File: src/rtl/fifo_pkg.sv
// Shared helpers for the sync_fifo_flex family: width rules and the per-cycle
// operation encoding used by the occupancy logic.
package fifo_pkg;

    // Ceiling log2; returns 0 for n <= 1.
    function automatic int unsigned clog2_f(input int unsigned n);
        int unsigned r;
        r = 0;
        for (int unsigned i = 0; i < 32; i++) begin
            if ((64'(1) << i) < 64'(n)) begin
                r = i + 1;
            end
        end
        return r;
    endfunction

    // Occupancy spans 0..DEPTH, so it needs one bit more than a pointer.
    function automatic int unsigned count_width_f(input int unsigned addr_w);
        return addr_w + 1;
    endfunction

    // Encoding is {write_accepted, read_accepted}.
    typedef enum logic [1:0] {
        OP_IDLE = 2'b00,
        OP_RD   = 2'b01,
        OP_WR   = 2'b10,
        OP_BOTH = 2'b11
    } fifo_op_e;

endpackage

File: src/rtl/fifo_mem_2p.sv
// DEPTH x DATA_WIDTH storage with one synchronous write port and one read port,
// either registered (resettable output register) or asynchronous.
module fifo_mem_2p #(
    parameter int unsigned DATA_WIDTH = 8,
    parameter int unsigned ADDR_WIDTH = 4,
    parameter int unsigned DEPTH      = 16,
    parameter int unsigned REG_READ   = 1
) (
    input  logic                  clk,
    input  logic                  rst,
    input  logic                  we,
    input  logic [ADDR_WIDTH-1:0] waddr,
    input  logic [DATA_WIDTH-1:0] wdata,
    input  logic                  re,
    input  logic [ADDR_WIDTH-1:0] raddr,
    output logic [DATA_WIDTH-1:0] rdata
);

    logic [DATA_WIDTH-1:0] mem_q [DEPTH];

    // Storage array is intentionally not reset.
    always_ff @(posedge clk) begin
        if (we) begin
            mem_q[waddr] <= wdata;
        end
    end

    if (REG_READ != 0) begin : g_reg_read
        logic [DATA_WIDTH-1:0] rdata_q;
        logic [DATA_WIDTH-1:0] rdata_d;

        // Output register only updates on a read; it holds otherwise.
        always_comb begin
            rdata_d = rdata_q;
            if (re) begin
                rdata_d = mem_q[raddr];
            end
        end

        always_ff @(posedge clk) begin
            if (rst) begin
                rdata_q <= '0;
            end else begin
                rdata_q <= rdata_d;
            end
        end

        assign rdata = rdata_q;
    end else begin : g_async_read
        assign rdata = mem_q[raddr];
    end

endmodule

File: src/rtl/sync_fifo_flex.sv
// Single-clock FIFO with occupancy count, almost-full/empty thresholds, sticky
// overflow/underflow flags, synchronous flush and optional first-word-fall-through.
module sync_fifo_flex
    import fifo_pkg::*;
#(
    parameter int unsigned DATA_WIDTH = 8,
    parameter int unsigned DEPTH      = 16,
    parameter int unsigned ADDR_WIDTH = 4,
    parameter int unsigned AF_THRESH  = 12,
    parameter int unsigned AE_THRESH  = 2,
    parameter int unsigned FWFT       = 0
) (
    input  logic                  clk,
    input  logic                  rst,
    input  logic                  flush,
    input  logic                  wr_en,
    input  logic [DATA_WIDTH-1:0] din,
    input  logic                  rd_en,
    output logic [DATA_WIDTH-1:0] dout,
    output logic                  rd_valid,
    output logic                  full,
    output logic                  empty,
    output logic                  almost_full,
    output logic                  almost_empty,
    output logic [ADDR_WIDTH:0]   count,
    input  logic                  clr_err,
    output logic                  overflow,
    output logic                  underflow
);

    localparam int unsigned CW = count_width_f(ADDR_WIDTH);

    if ((DEPTH != (1 << ADDR_WIDTH)) || (clog2_f(DEPTH) != ADDR_WIDTH)) begin : g_bad_depth
        $error("sync_fifo_flex: DEPTH must equal 2**ADDR_WIDTH");
    end
    if ((AF_THRESH < 1) || (AF_THRESH > DEPTH)) begin : g_bad_af
        $error("sync_fifo_flex: AF_THRESH must be in 1..DEPTH");
    end
    if (AE_THRESH >= DEPTH) begin : g_bad_ae
        $error("sync_fifo_flex: AE_THRESH must be below DEPTH");
    end

    logic [ADDR_WIDTH-1:0] wr_ptr_q, wr_ptr_d;
    logic [ADDR_WIDTH-1:0] rd_ptr_q, rd_ptr_d;
    logic [CW-1:0]         count_q, count_d;
    logic                  full_q, full_d;
    logic                  empty_q, empty_d;
    logic                  af_q, af_d;
    logic                  ae_q, ae_d;
    logic                  ovf_q, ovf_d;
    logic                  unf_q, unf_d;
    logic                  rd_valid_q, rd_valid_d;
    logic                  wr_acc;
    logic                  rd_acc;
    fifo_op_e              op;

    // Next-state: all decisions use the pre-edge flags; flush masks both ports.
    always_comb begin
        wr_ptr_d   = wr_ptr_q;
        rd_ptr_d   = rd_ptr_q;
        count_d    = count_q;
        ovf_d      = ovf_q && !clr_err;
        unf_d      = unf_q && !clr_err;

        wr_acc = wr_en && !full_q && !flush;
        rd_acc = rd_en && !empty_q && !flush;
        op     = fifo_op_e'({wr_acc, rd_acc});

        // A new error in the same cycle as clr_err still sets the flag.
        if (wr_en && full_q && !flush) begin
            ovf_d = 1'b1;
        end
        if (rd_en && empty_q && !flush) begin
            unf_d = 1'b1;
        end

        if (flush) begin
            wr_ptr_d = '0;
            rd_ptr_d = '0;
            count_d  = '0;
        end else begin
            if (wr_acc) begin
                wr_ptr_d = wr_ptr_q + ADDR_WIDTH'(1);
            end
            if (rd_acc) begin
                rd_ptr_d = rd_ptr_q + ADDR_WIDTH'(1);
            end
            case (op)
                OP_WR:   count_d = count_q + CW'(1);
                OP_RD:   count_d = count_q - CW'(1);
                default: count_d = count_q;
            endcase
        end

        full_d  = (count_d == CW'(DEPTH));
        empty_d = (count_d == '0);
        af_d    = (count_d >= CW'(AF_THRESH));
        ae_d    = (count_d <= CW'(AE_THRESH));

        // FWFT: head word is valid whenever the FIFO holds data.
        if (FWFT != 0) begin
            rd_valid_d = !empty_d;
        end else begin
            rd_valid_d = rd_acc;
        end
    end

    always_ff @(posedge clk) begin
        if (rst) begin
            wr_ptr_q   <= '0;
            rd_ptr_q   <= '0;
            count_q    <= '0;
            full_q     <= 1'b0;
            empty_q    <= 1'b1;
            af_q       <= 1'b0;
            ae_q       <= 1'b1;
            ovf_q      <= 1'b0;
            unf_q      <= 1'b0;
            rd_valid_q <= 1'b0;
        end else begin
            wr_ptr_q   <= wr_ptr_d;
            rd_ptr_q   <= rd_ptr_d;
            count_q    <= count_d;
            full_q     <= full_d;
            empty_q    <= empty_d;
            af_q       <= af_d;
            ae_q       <= ae_d;
            ovf_q      <= ovf_d;
            unf_q      <= unf_d;
            rd_valid_q <= rd_valid_d;
        end
    end

    fifo_mem_2p #(
        .DATA_WIDTH (DATA_WIDTH),
        .ADDR_WIDTH (ADDR_WIDTH),
        .DEPTH      (DEPTH),
        .REG_READ   ((FWFT != 0) ? 0 : 1)
    ) u_mem (
        .clk   (clk),
        .rst   (rst),
        .we    (wr_acc),
        .waddr (wr_ptr_q),
        .wdata (din),
        .re    (rd_acc),
        .raddr (rd_ptr_q),
        .rdata (dout)
    );

    assign rd_valid     = rd_valid_q;
    assign full         = full_q;
    assign empty        = empty_q;
    assign almost_full  = af_q;
    assign almost_empty = ae_q;
    assign count        = count_q;
    assign overflow     = ovf_q;
    assign underflow    = unf_q;

endmodule

File: config.mk
export PLATFORM = asap7
export DESIGN_NAME = sync_fifo_flex
export DESIGN_NICKNAME = d
export VERILOG_FILES = /design/src/rtl/fifo_pkg.sv /design/src/rtl/fifo_mem_2p.sv /design/src/rtl/sync_fifo_flex.sv
export SDC_FILE = /design/constraint.sdc
export NUM_CORES = 1
export LEC_CHECK = 0
export BUFFER_PORTS_ARGS = -buffer_cell BUFx2_ASAP7_75t_R
export CORE_MARGIN = 1
export CORE_UTILIZATION = 25
export CORNER = WC
export CTS_BUF_LIST = BUFx4_ASAP7_75t_R BUFx8_ASAP7_75t_R
export CTS_CLUSTER_DIAMETER = 5
export DETAILED_ROUTE_END_ITERATION = 7
export PLACE_DENSITY_LB_ADDON = 0.3
export SLEW_MARGIN = 40
export SYNTH_ARGS = -nofsm -noshare
export SYNTH_HDL_FRONTEND = slang
export SYNTH_HIERARCHICAL = 1
export SYNTH_MINIMUM_KEEP_SIZE = 0
export SYNTH_SLANG_ARGS = --single-unit
File: constraint.sdc
# times in ps, capacitances in fF
create_clock -name clk -period 440 [get_ports clk]
set_input_delay 44 -clock clk [delete_from_list [all_inputs] [get_ports clk]]
set_output_delay 44 -clock clk [all_outputs]
set_load 10 [all_outputs]
==> results of run 1 <==
registers in the layout, summed over array words and instances (netlist names), 4 cells and up:
name,count
u_mem/mem_q,128
u_mem/rdata,8
count,5
rd_ptr_q,4
wr_ptr_q,4
kinds of logic after synthesis:
group / count (synthesis) / synth area share, %
buffers and inverters: 153 / 9.753
adders and majority gates: 1 / 0.1910
and+or+nand+nor: 284 / 23.93
xor gates and xnor gates: 8 / 1.228
AOI/OAI and AO/OA: 228 / 22.34
DFF: 156 / 42.56
critical path, delay by kind of cell (launching register included):
family | cells | cell delay (ps)
adders and majority gates | 1 | 44
xor gates and xnor gates | 1 | 47
AOI/OAI and AO/OA | 1 | 29
and+or+nand+nor | 5 | 239
buffers and inverters | 1 | 16
DFF | 1 | 86
per-stage QoR:
step                cells  setup TNS [ps]
floorplan             830          -176.9
global placement     1006          -160.5
detailed placement   1006          -186.5
CTS                  1046          -159.8
global route         1055          -400.0
finish               1055          -133.8
final timing paths:
path | startpoint | end | slack, ps | depth (start not counted)
worst max-delay path | full | almost_empty | -39 | 9
worst min-delay path | din[0] | u_mem/mem_q[3][0] | 7 | 2
worst max register to register | full | almost_empty | -39 | 9
worst min register to register | u_mem/mem_q[6][7] | u_mem/mem_q[6][7] | 98 | 2
cells in the final DEF (no fill, tap or decap), types with 5 or more instances in the layout:
master	count
AND3x1	9
INVx4	7
AO33x2	8
INVx5	6
OA211x2	50
NOR2x1	56
AND2x2	14
XNOR2x2	6
NAND2x1	157
AO21x1	68
AND2x4	5
INVx2	8
BUFx2	79
DFFHQNx1	156
OA21x2	90
OR4x1	16
OR3x1	8
BUFx8	16
INVx1	76
BUFx6f	18
metal layers:
layer	vias to the layer above	global-route usage, %
M7	-	0
M6	0	0
M5	0	0.9885
M4	34	1.302
M3	248	11.48
M2	3867	12.68
M1	2851	-
report_power, final:
group / internal (mW) / leakage, nW / total, mW / switching, mW
sequential: 0.346 / 488 / 0.354 / 0.00745
combinational: 0.0258 / 1080 / 0.0523 / 0.0254
clock: 0.121 / 78.1 / 0.252 / 0.131
final cells by class:
| type | count | area share [%] |
|---|---|---|
| tap | 152 | 3.726 |
| timing repair buffer | 104 | 7.686 |
| inverter | 90 | 3.641 |
| clock buffer | 20 | 2.697 |
| clock inverter | 12 | 0.9439 |
| sequential | 156 | 38.24 |
| multi-input combinational | 521 | 43.06 |
timing repair:
item                       4_1_cts  5_1_grt
cloned                           1        0
setup buffers                    1        2
resized for setup                2       12
pin swaps                        1        3
setup endpoints to repair       46       76
hold endpoints to repair        13       18
hold buffers                     6        7
==> key figures, run 1 <==
Outcome
  • Outcome: complete, but fails checks
  • Failing checks: setup timing

Drt
  • Via density per instance: 6.635
  • Routed wl M3: 1178 um
  • Routed WL: 2299 um
  • Antenna-violating nets left: 0
  • Routed length per placed instance: 2.179 um
  • Drt pass-1 iters: 4
  • Via count: 7,000
  • Drc violations: 0
  • Initial drt markers: 105
  • WL M4: 104 um
  • Top layer reached by signal wires: M5
  • M2 wire length: 986 um

Worst setup path
  • Worst setup SP type: register
  • WS Path Type: register to register
  • Slowest cell on crit path: DFFHQNx1
  • Arrival @ worst endpoint: 580 ps
  • CP peak stage delay: 86 ps
  • Worst Path Required: 541 ps
  • Largest fanout on the critical path: 4
  • Worst-path cell chain: AND2x4 -> OR3x2 -> INVx4 -> FAx1 -> OR4x1 -> OA21x2 -> XNOR2x2 -> NAND2x1 -> AND4x2
  • CP Capture Type: register

Clocking
  • CTS root buf: BUFx4
  • Clk sinks: 156
  • CTS H-tree depth: 4
  • Num CTS Buffers: 17
  • Clock-pin slew of the registers on the worst-case setup and hold paths: 29 ps
  • CTS Buffer Depth: 2
  • CTS tree: built
  • Worst skew pair latency: 117 ps

Layout
  • Area of the multi-input gates: 51.22 um^2
  • Layout Nets: 905
  • ANT cells: 0
  • Final Core Density: 28.10%
  • Post-route cell area: 118.9 um^2
  • Layout fillers: 1,937
  • Area delta synth->final: 11.28%
  • Seq. cell area: 45.49 um^2
  • Layout cell share with drive strength beyond 1: 37.65%

Power
  • PwrDens: 5531 mW/mm^2
  • Leakage: 1642 nW
  • Worst vdd ir: 0.002051 V
  • Tot Pwr: 0.6578 mW

Placed design
  • RD Place Congestion: 0.5471
  • Placement Setup Slack: -39.19 ps
  • Hpwl dp: 1544 um
  • Post-DP Area: 113.0 um^2
  • Buffers on Ports: 33

Timing
  • Slew margin rel.: 59.75%
  • Hold_ws: 6.505 ps
  • Setup Skew: 8.943 ps
  • Crit path time final: 478.9 ps
  • PnR worst setup slack: -38.92 ps
  • Setup Viol. Count Final: 5
  • Final Cycle Share: 108.8%
  • Slew Limit Fails: 0
  • Final hold violations: 0
  • Max Freq: 2.088 GHz
  • Actual slew at the worst max-slew pin: 128.8 ps
  • RSZ-0062 raised after global routing: yes

Synthesis
  • Commonest cells post-synth: 159 x NAND2x1, 156 x DFFHQNx1, 90 x OA21x2
  • Synth area leader: DFFHQNx1
  • Synth Flop Type: DFFHQNx1
  • Synth async-reset ratio: 0%
  • Synth warnings: 33
  • Syn Area/Cell: 0.1288 um^2
  • Largest cells by area after synthesis: DFFHQNx1 43%, NAND2x1 13%, OA21x2 8.6%, AO21x1 5.6%, OA211x2 5.5%
  • Mapped Area: 106.9 um^2
  • Area share of the largest cell type after synthesis: 42.56%
  • Yosys reg bits: 156
  • Cells after synthesis: 830
  • Post-Syn Nets: 845
  • Post-synthesis sequential area ratio: 42.56%
  • Unique masters post-synth: 43
  • Cell with the most instances after synthesis: NAND2x1

Global route
  • Largest net degree at the start of global routing: 27
  • First-pass GRT wire length: 3474 um
  • Congestion Overflow GR: 0
  • Gr usage total: 5.476%
  • Vias in the first global route: 6,362

Floorplanning
  • Starting Density: 25.25%
  • Die area: 514.2 um^2
  • Core ar.: 423.3 um^2
  • # rows: 76
  • Die width: 22.68 um
  • # IOs: 34
  • Die Y: 22.68 um

Worst hold path
  • HP Class: input pin to register

Flow run
  • Maxcap violations: 0
Note: power is estimated with default switching activity, not from simulation.
==> run 2: changes to the inputs <==
- RECOVER_POWER: not set -> 100
==> key figures, run 2 (same netlist as run 1, synthesis figures left out) <==
Drt
  • Routed WL: 2299 um (unchanged)
  • Initial drt markers: 114 (+8.6%)
  • M2 wire length: 996 um (+1.0%)
  • Via density per instance: 6.604 (-0.47%)
  • WL M4: 96 um (-7.7%)
  • Drt pass-1 iters: 6 (+2)
  • Routed wl M3: 1175 um (-0.25%)
  • Routed length per placed instance: 2.179 um (unchanged)
  • Antenna-violating nets left: 0 (unchanged)
  • Drc violations: 0 (unchanged)
  • Via count: 6,967 (-0.47%)

Floorplanning
  • Die area: 514.2 um^2 (unchanged)
  • # rows: 76 (unchanged)
  • Core ar.: 423.3 um^2 (unchanged)
  • Starting Density: 25.25% (unchanged)
  • Die Y: 22.68 um (unchanged)
  • Die width: 22.68 um (unchanged)
  • # IOs: 34 (unchanged)

Timing
  • Slew margin rel.: 59.78% (about the same)
  • Setup Viol. Count Final: 70 (+65)
  • Hold_ws: 6.459 ps (-0.04619 ps)
  • PnR worst setup slack: -38.91 ps (+0.002800 ps)
  • Setup Skew: 8.704 ps (-0.2392 ps)
  • Actual slew at the worst max-slew pin: 128.7 ps (-0.1037 ps)
  • Max Freq: 2.088 GHz (about the same)
  • Slew Limit Fails: 0 (unchanged)
  • RSZ-0062 raised after global routing: yes
  • Final Cycle Share: 108.8% (about the same)
  • Final hold violations: 0 (unchanged)
  • Crit path time final: 478.9 ps (-0.002800 ps)

Clocking
  • Clock-pin slew of the registers on the worst-case setup and hold paths: 29 ps (about the same)
  • CTS H-tree depth: 4 (unchanged)
  • CTS root buf: BUFx4
  • Worst skew pair latency: 117 ps (about the same)
  • Num CTS Buffers: 17 (unchanged)
  • CTS tree: built
  • CTS Buffer Depth: 2 (unchanged)
  • Clk sinks: 156 (unchanged)

Worst setup path
  • WS Path Type: register to register
  • Buf+Inv Stages, Crit Path: 1 (unchanged)
  • Worst Path Required: 541 ps (about the same)
  • Arrival @ worst endpoint: 580 ps (about the same)
  • Crit Reg-Reg Startpoint: full
  • Slowest cell on crit path: DFFHQNx1
  • CP peak stage delay: 86 ps (about the same)
  • CP delay by family, top: simple AND/OR/NAND/NOR gates
  • CP Capture Type: register
  • Worst-path cell chain: AND2x4 -> OR3x2 -> INVx4 -> FAx1 -> OR4x1 -> OA21x2 -> XNOR2x2 -> NAND2x1 -> AND4x2
  • Largest fanout on the critical path: 4 (unchanged)
  • Worst setup SP type: register
  • Worst setup path startpoint: full

Layout
  • Layout Nets: 905 (unchanged)
  • Layout cell share with drive strength beyond 1: 37.32% (-0.33 points)
  • Most frequent cells in the layout: 158 x NAND2x1, 156 x DFFHQNx1, 90 x OA21x2
  • Top reg by flops: u_mem/mem_q
  • Largest register FFs: 128 (unchanged)
  • Layout fillers: 1,941 (+0.21%)
  • Post-Layout Cell Count: 1,055 (unchanged)
  • ANT cells: 0 (unchanged)
  • Area delta synth->final: 10.91%
  • Commonest non-fill, non-tap cell in the layout: NAND2x1

Power
  • Leakage: 1622 nW (-1.2%)
  • PwrDens: 5547 mW/mm^2 (+0.30%)
  • Worst vdd ir: 0.002062 V (+0.51%)

Global route
  • Largest net degree at the start of global routing: 27 (unchanged)
  • Vias in the first global route: 6,362 (unchanged)
  • Congestion Overflow GR: 0 (unchanged)
  • First-pass GRT wire length: 3474 um (unchanged)
  • Gr usage total: 5.476% (unchanged)

Worst hold path
  • Hold_sp: din[0]
  • HP Class: input pin to register

Flow run
  • Maxcap violations: 0 (unchanged)

Placed design
  • Hpwl dp: 1544 um (unchanged)
  • Buffers on Ports: 33 (unchanged)
  • DP Cell Count: 1,006 (unchanged)
  • RD Place Congestion: 0.5471 (unchanged)

Outcome
  • Failing checks: setup timing
  • Outcome: complete, but fails checks
## run 2: timing repair
| item | CTS | global route |
|---|---|---|
| setup buffers | 1 | 2 |
| setup endpoints to repair | 46 | 76 |
| gates resized for setup | 2 | 12 |
| gates cloned | 1 | 0 |
| pin swaps | 1 | 3 |
| hold endpoints to repair | 13 | 18 |
| hold buffers | 6 | 7 |
## run 2: final cells by class
class | instances | area (um^2) | share of cell area (%)
multi-input cells | 521 | 51.16 | 43.16
clock buffers | 20 | 3.208 | 2.706
flip-flops and latches | 156 | 45.49 | 38.37
well taps | 152 | 4.432 | 3.739
inverters | 90 | 4.272 | 3.603
repair buffers | 104 | 8.865 | 7.478
clock inverters | 12 | 1.123 | 0.9470
## run 2: where the power goes
part           leakage [nW]  internal (mW)  switching, mW
logic                  1060         0.0256         0.0252
registers               488          0.346        0.00744
clock network          78.1          0.121          0.131
total                  1620          0.492          0.164
## run 2: routing by layer
| metal | vias up | track usage [%] | part of all wire, % |
|---|---|---|---|
| M1 | 2851 | - | - |
| M2 | 3853 | 12.68 | 43 |
| M3 | 227 | 11.48 | 51 |
| M4 | 36 | 1.302 | 4.2 |
| M5 | 0 | 0.9885 | 1.3 |
| M6 | 0 | 0 | 0 |
| M7 | - | 0 | 0 |
## run 2: stage by stage
| step | utilization [%] | instance area (um^2) | power (mW) | setup TNS [ps] | worst slack (ps) |
|---|---|---|---|---|---|
| 3_3_place_gp | 26.69 | 113.0 | 0.4162 | -160.5 | -37.91 |
| 4_1_cts | 27.88 | 118.0 | 0.6623 | -159.8 | -37.26 |
| 3_5_place_dp | 26.69 | 113.0 | 0.4160 | -186.5 | -39.19 |
| 2_1_floorplan | - | 107.5 | 0.4059 | -176.9 | -56.69 |
| 6_report | 28.01 | 118.6 | 0.6576 | -599.8 | -38.91 |
| 5_1_grt | 28.01 | 118.6 | 0.6757 | -2143 | -50.81 |
## run 2: worst paths after layout
check                            to  slack (ps)  cells after the start
setup reg to reg       almost_empty         -39                      9
hold / removal    u_mem/mem_q[8][0]           6                      2
setup / recovery       almost_empty         -39                      9
hold reg to reg   u_mem/mem_q[6][7]          97                      2
==> run 3: changes to the inputs <==
- CTS_BUF_LIST: BUFx4_ASAP7_75t_R BUFx8_ASAP7_75t_R -> BUFx8_ASAP7_75t_R
==> key figures, run 3 (same netlist as run 1, synthesis figures left out) <==
Power
  • PwrDens: 5538 mW/mm^2 (-0.17%)
  • Leakage: 1603 nW (-1.2%)
  • Worst vdd ir: 0.002062 V (about the same)

Layout
  • Most frequent cells in the layout: 158 x NAND2x1, 156 x DFFHQNx1, 90 x OA21x2
  • Layout fillers: 1,928 (-0.67%)
  • Post-Layout Cell Count: 1,043 (-1.1%)
  • Layout cell share with drive strength beyond 1: 36.14% (-1.2 points)
  • Area delta synth->final: 9.917%
  • Largest register FFs: 128 (unchanged)
  • Top reg by flops: u_mem/mem_q
  • Layout Nets: 893 (-1.3%)
  • ANT cells: 0 (unchanged)
  • Commonest non-fill, non-tap cell in the layout: NAND2x1

Floorplanning
  • Die width: 22.68 um (unchanged)
  • Die area: 514.2 um^2 (unchanged)
  • Core ar.: 423.3 um^2 (unchanged)
  • Starting Density: 25.25% (unchanged)
  • # IOs: 34 (unchanged)
  • # rows: 76 (unchanged)
  • Die Y: 22.68 um (unchanged)

Worst hold path
  • HP Class: input pin to register
  • Hold_sp: clr_err

Placed design
  • DP Cell Count: 1,006 (unchanged)
  • RD Place Congestion: 0.5471 (unchanged)
  • Buffers on Ports: 33 (unchanged)
  • Hpwl dp: 1544 um (unchanged)

Drt
  • Drc violations: 0 (unchanged)
  • Routed length per placed instance: 2.203 um (+1.1%)
  • Routed WL: 2298 um (about the same)
  • Via count: 6,935 (-0.46%)
  • Drt pass-1 iters: 3 (-3)
  • Via density per instance: 6.649 (+0.69%)
  • Initial drt markers: 94 (-18%)
  • Antenna-violating nets left: 0 (unchanged)

Clocking
  • Clock-pin slew of the registers on the worst-case setup and hold paths: 28 ps (-2 ps)
  • Worst skew pair latency: 93 ps (-24 ps)
  • CTS H-tree depth: 4 (unchanged)
  • CTS root buf: BUFx8
  • CTS tree: built
  • Clk sinks: 156 (unchanged)
  • CTS Buffer Depth: 2 (unchanged)
  • Num CTS Buffers: 17 (unchanged)

Timing
  • Max Freq: 2.089 GHz (about the same)
  • Crit path time final: 478.7 ps (-0.2022 ps)
  • PnR worst setup slack: -38.71 ps (+0.2022 ps)
  • Hold_ws: 13.40 ps (+6.938 ps)
  • Slew margin rel.: 59.24% (-0.55 points)
  • Final hold violations: 0 (unchanged)
  • Slew Limit Fails: 0 (unchanged)
  • Actual slew at the worst max-slew pin: 130.4 ps (+1.746 ps)
  • Setup Viol. Count Final: 71 (+1.4%)
  • Final Cycle Share: 108.8% (about the same)
  • Setup Skew: 7.534 ps (-1.170 ps)
  • RSZ-0062 raised after global routing: yes

Global route
  • Congestion Overflow GR: 0 (unchanged)
  • Largest net degree at the start of global routing: 27 (unchanged)
  • Vias in the first global route: 6,327 (-0.55%)
  • First-pass GRT wire length: 3469 um (-0.14%)
  • Gr usage total: 5.465% (-0.011 points)

Outcome
  • Outcome: complete, but fails checks
  • Failing checks: setup timing

Flow run
  • Maxcap violations: 0 (unchanged)

Worst setup path
  • Worst Path Required: 516 ps (-24 ps)
  • Worst setup SP type: register
  • Crit Reg-Reg Startpoint: full
  • Largest fanout on the critical path: 4 (unchanged)
  • CP Capture Type: register
  • Arrival @ worst endpoint: 555 ps (-25 ps)
  • WS Path Type: register to register
  • Worst setup path startpoint: full
## run 3: report_power, final
part | internal [mW] | switching (mW) | total, mW
Combinational | 0.0247 | 0.0249 | 0.0506
Clock | 0.115 | 0.131 | 0.246
Sequential | 0.346 | 0.00743 | 0.354
Total | 0.486 | 0.163 | 0.651
## run 3: path summary, 6_finish.rpt
kind | cells after the start | slack [ps] | to
max | 9 | -39 | almost_empty
min | 4 | 13 | underflow
max reg2reg | 9 | -39 | almost_empty
min reg2reg | 2 | 97 | u_mem/mem_q[6][7]
## run 3: worst max-delay path, cell delays in order (launching register included)
cell,delay (ps)
DFFHQNx1,86
AND2x4,37
OR3x2,58
INVx4,16
FAx1,44
OR4x1,65
OA21x2,29
XNOR2x2,47
NAND2x1,25
AND4x2,54
## run 3: per-stage QoR
| step | util (%) | area, um^2 | power [mW] | TNS (ps) | worst slack (ps) |
|---|---|---|---|---|---|
| after floorplan | - | 107.5 | 0.4059 | -176.9 | -56.69 |
| after detailed placement | 26.69 | 113.0 | 0.4160 | -186.5 | -39.19 |
| after CTS | 27.77 | 117.5 | 0.6563 | -144.3 | -36.94 |
| after global routing | 27.76 | 117.5 | 0.6687 | -2008 | -50.46 |
| after global placement | 26.69 | 113.0 | 0.4162 | -160.5 | -37.91 |
| final | 27.76 | 117.5 | 0.6506 | -576.5 | -38.71 |
## run 3: final cells by class
cell class | instances | area [um^2] | share of cell area (%)
Sequential cell | 156 | 45.49 | 38.72
Tap cell | 152 | 4.432 | 3.773
Timing Repair Buffer | 92 | 7.961 | 6.776
Clock buffer | 17 | 2.974 | 2.532
Clock inverter | 15 | 1.254 | 1.067
Inverter | 90 | 4.272 | 3.636
Multi-Input combinational cell | 521 | 51.10 | 43.50
## run 3: timing repair
| action | 4_1_cts | 5_1_grt |
|---|---|---|
| setup endpoints to repair | 38 | 73 |
| setup buffers | 1 | 2 |
| endpoints found under the hold margin | 2 | 0 |
| cloned | 1 | 0 |
| gates resized for setup | 2 | 10 |
| hold buffers | 1 | 0 |
| pin swaps | 1 | 3 |
## run 3: per-layer routing
layer	GRT usage (%)	wire, um	vias up
M1	-	-	2826
M2	12.70	994	3853
M3	11.40	1169	216
M4	1.302	94	40
M5	1.004	39	0
M6	0	0	0
M7	0	0	-
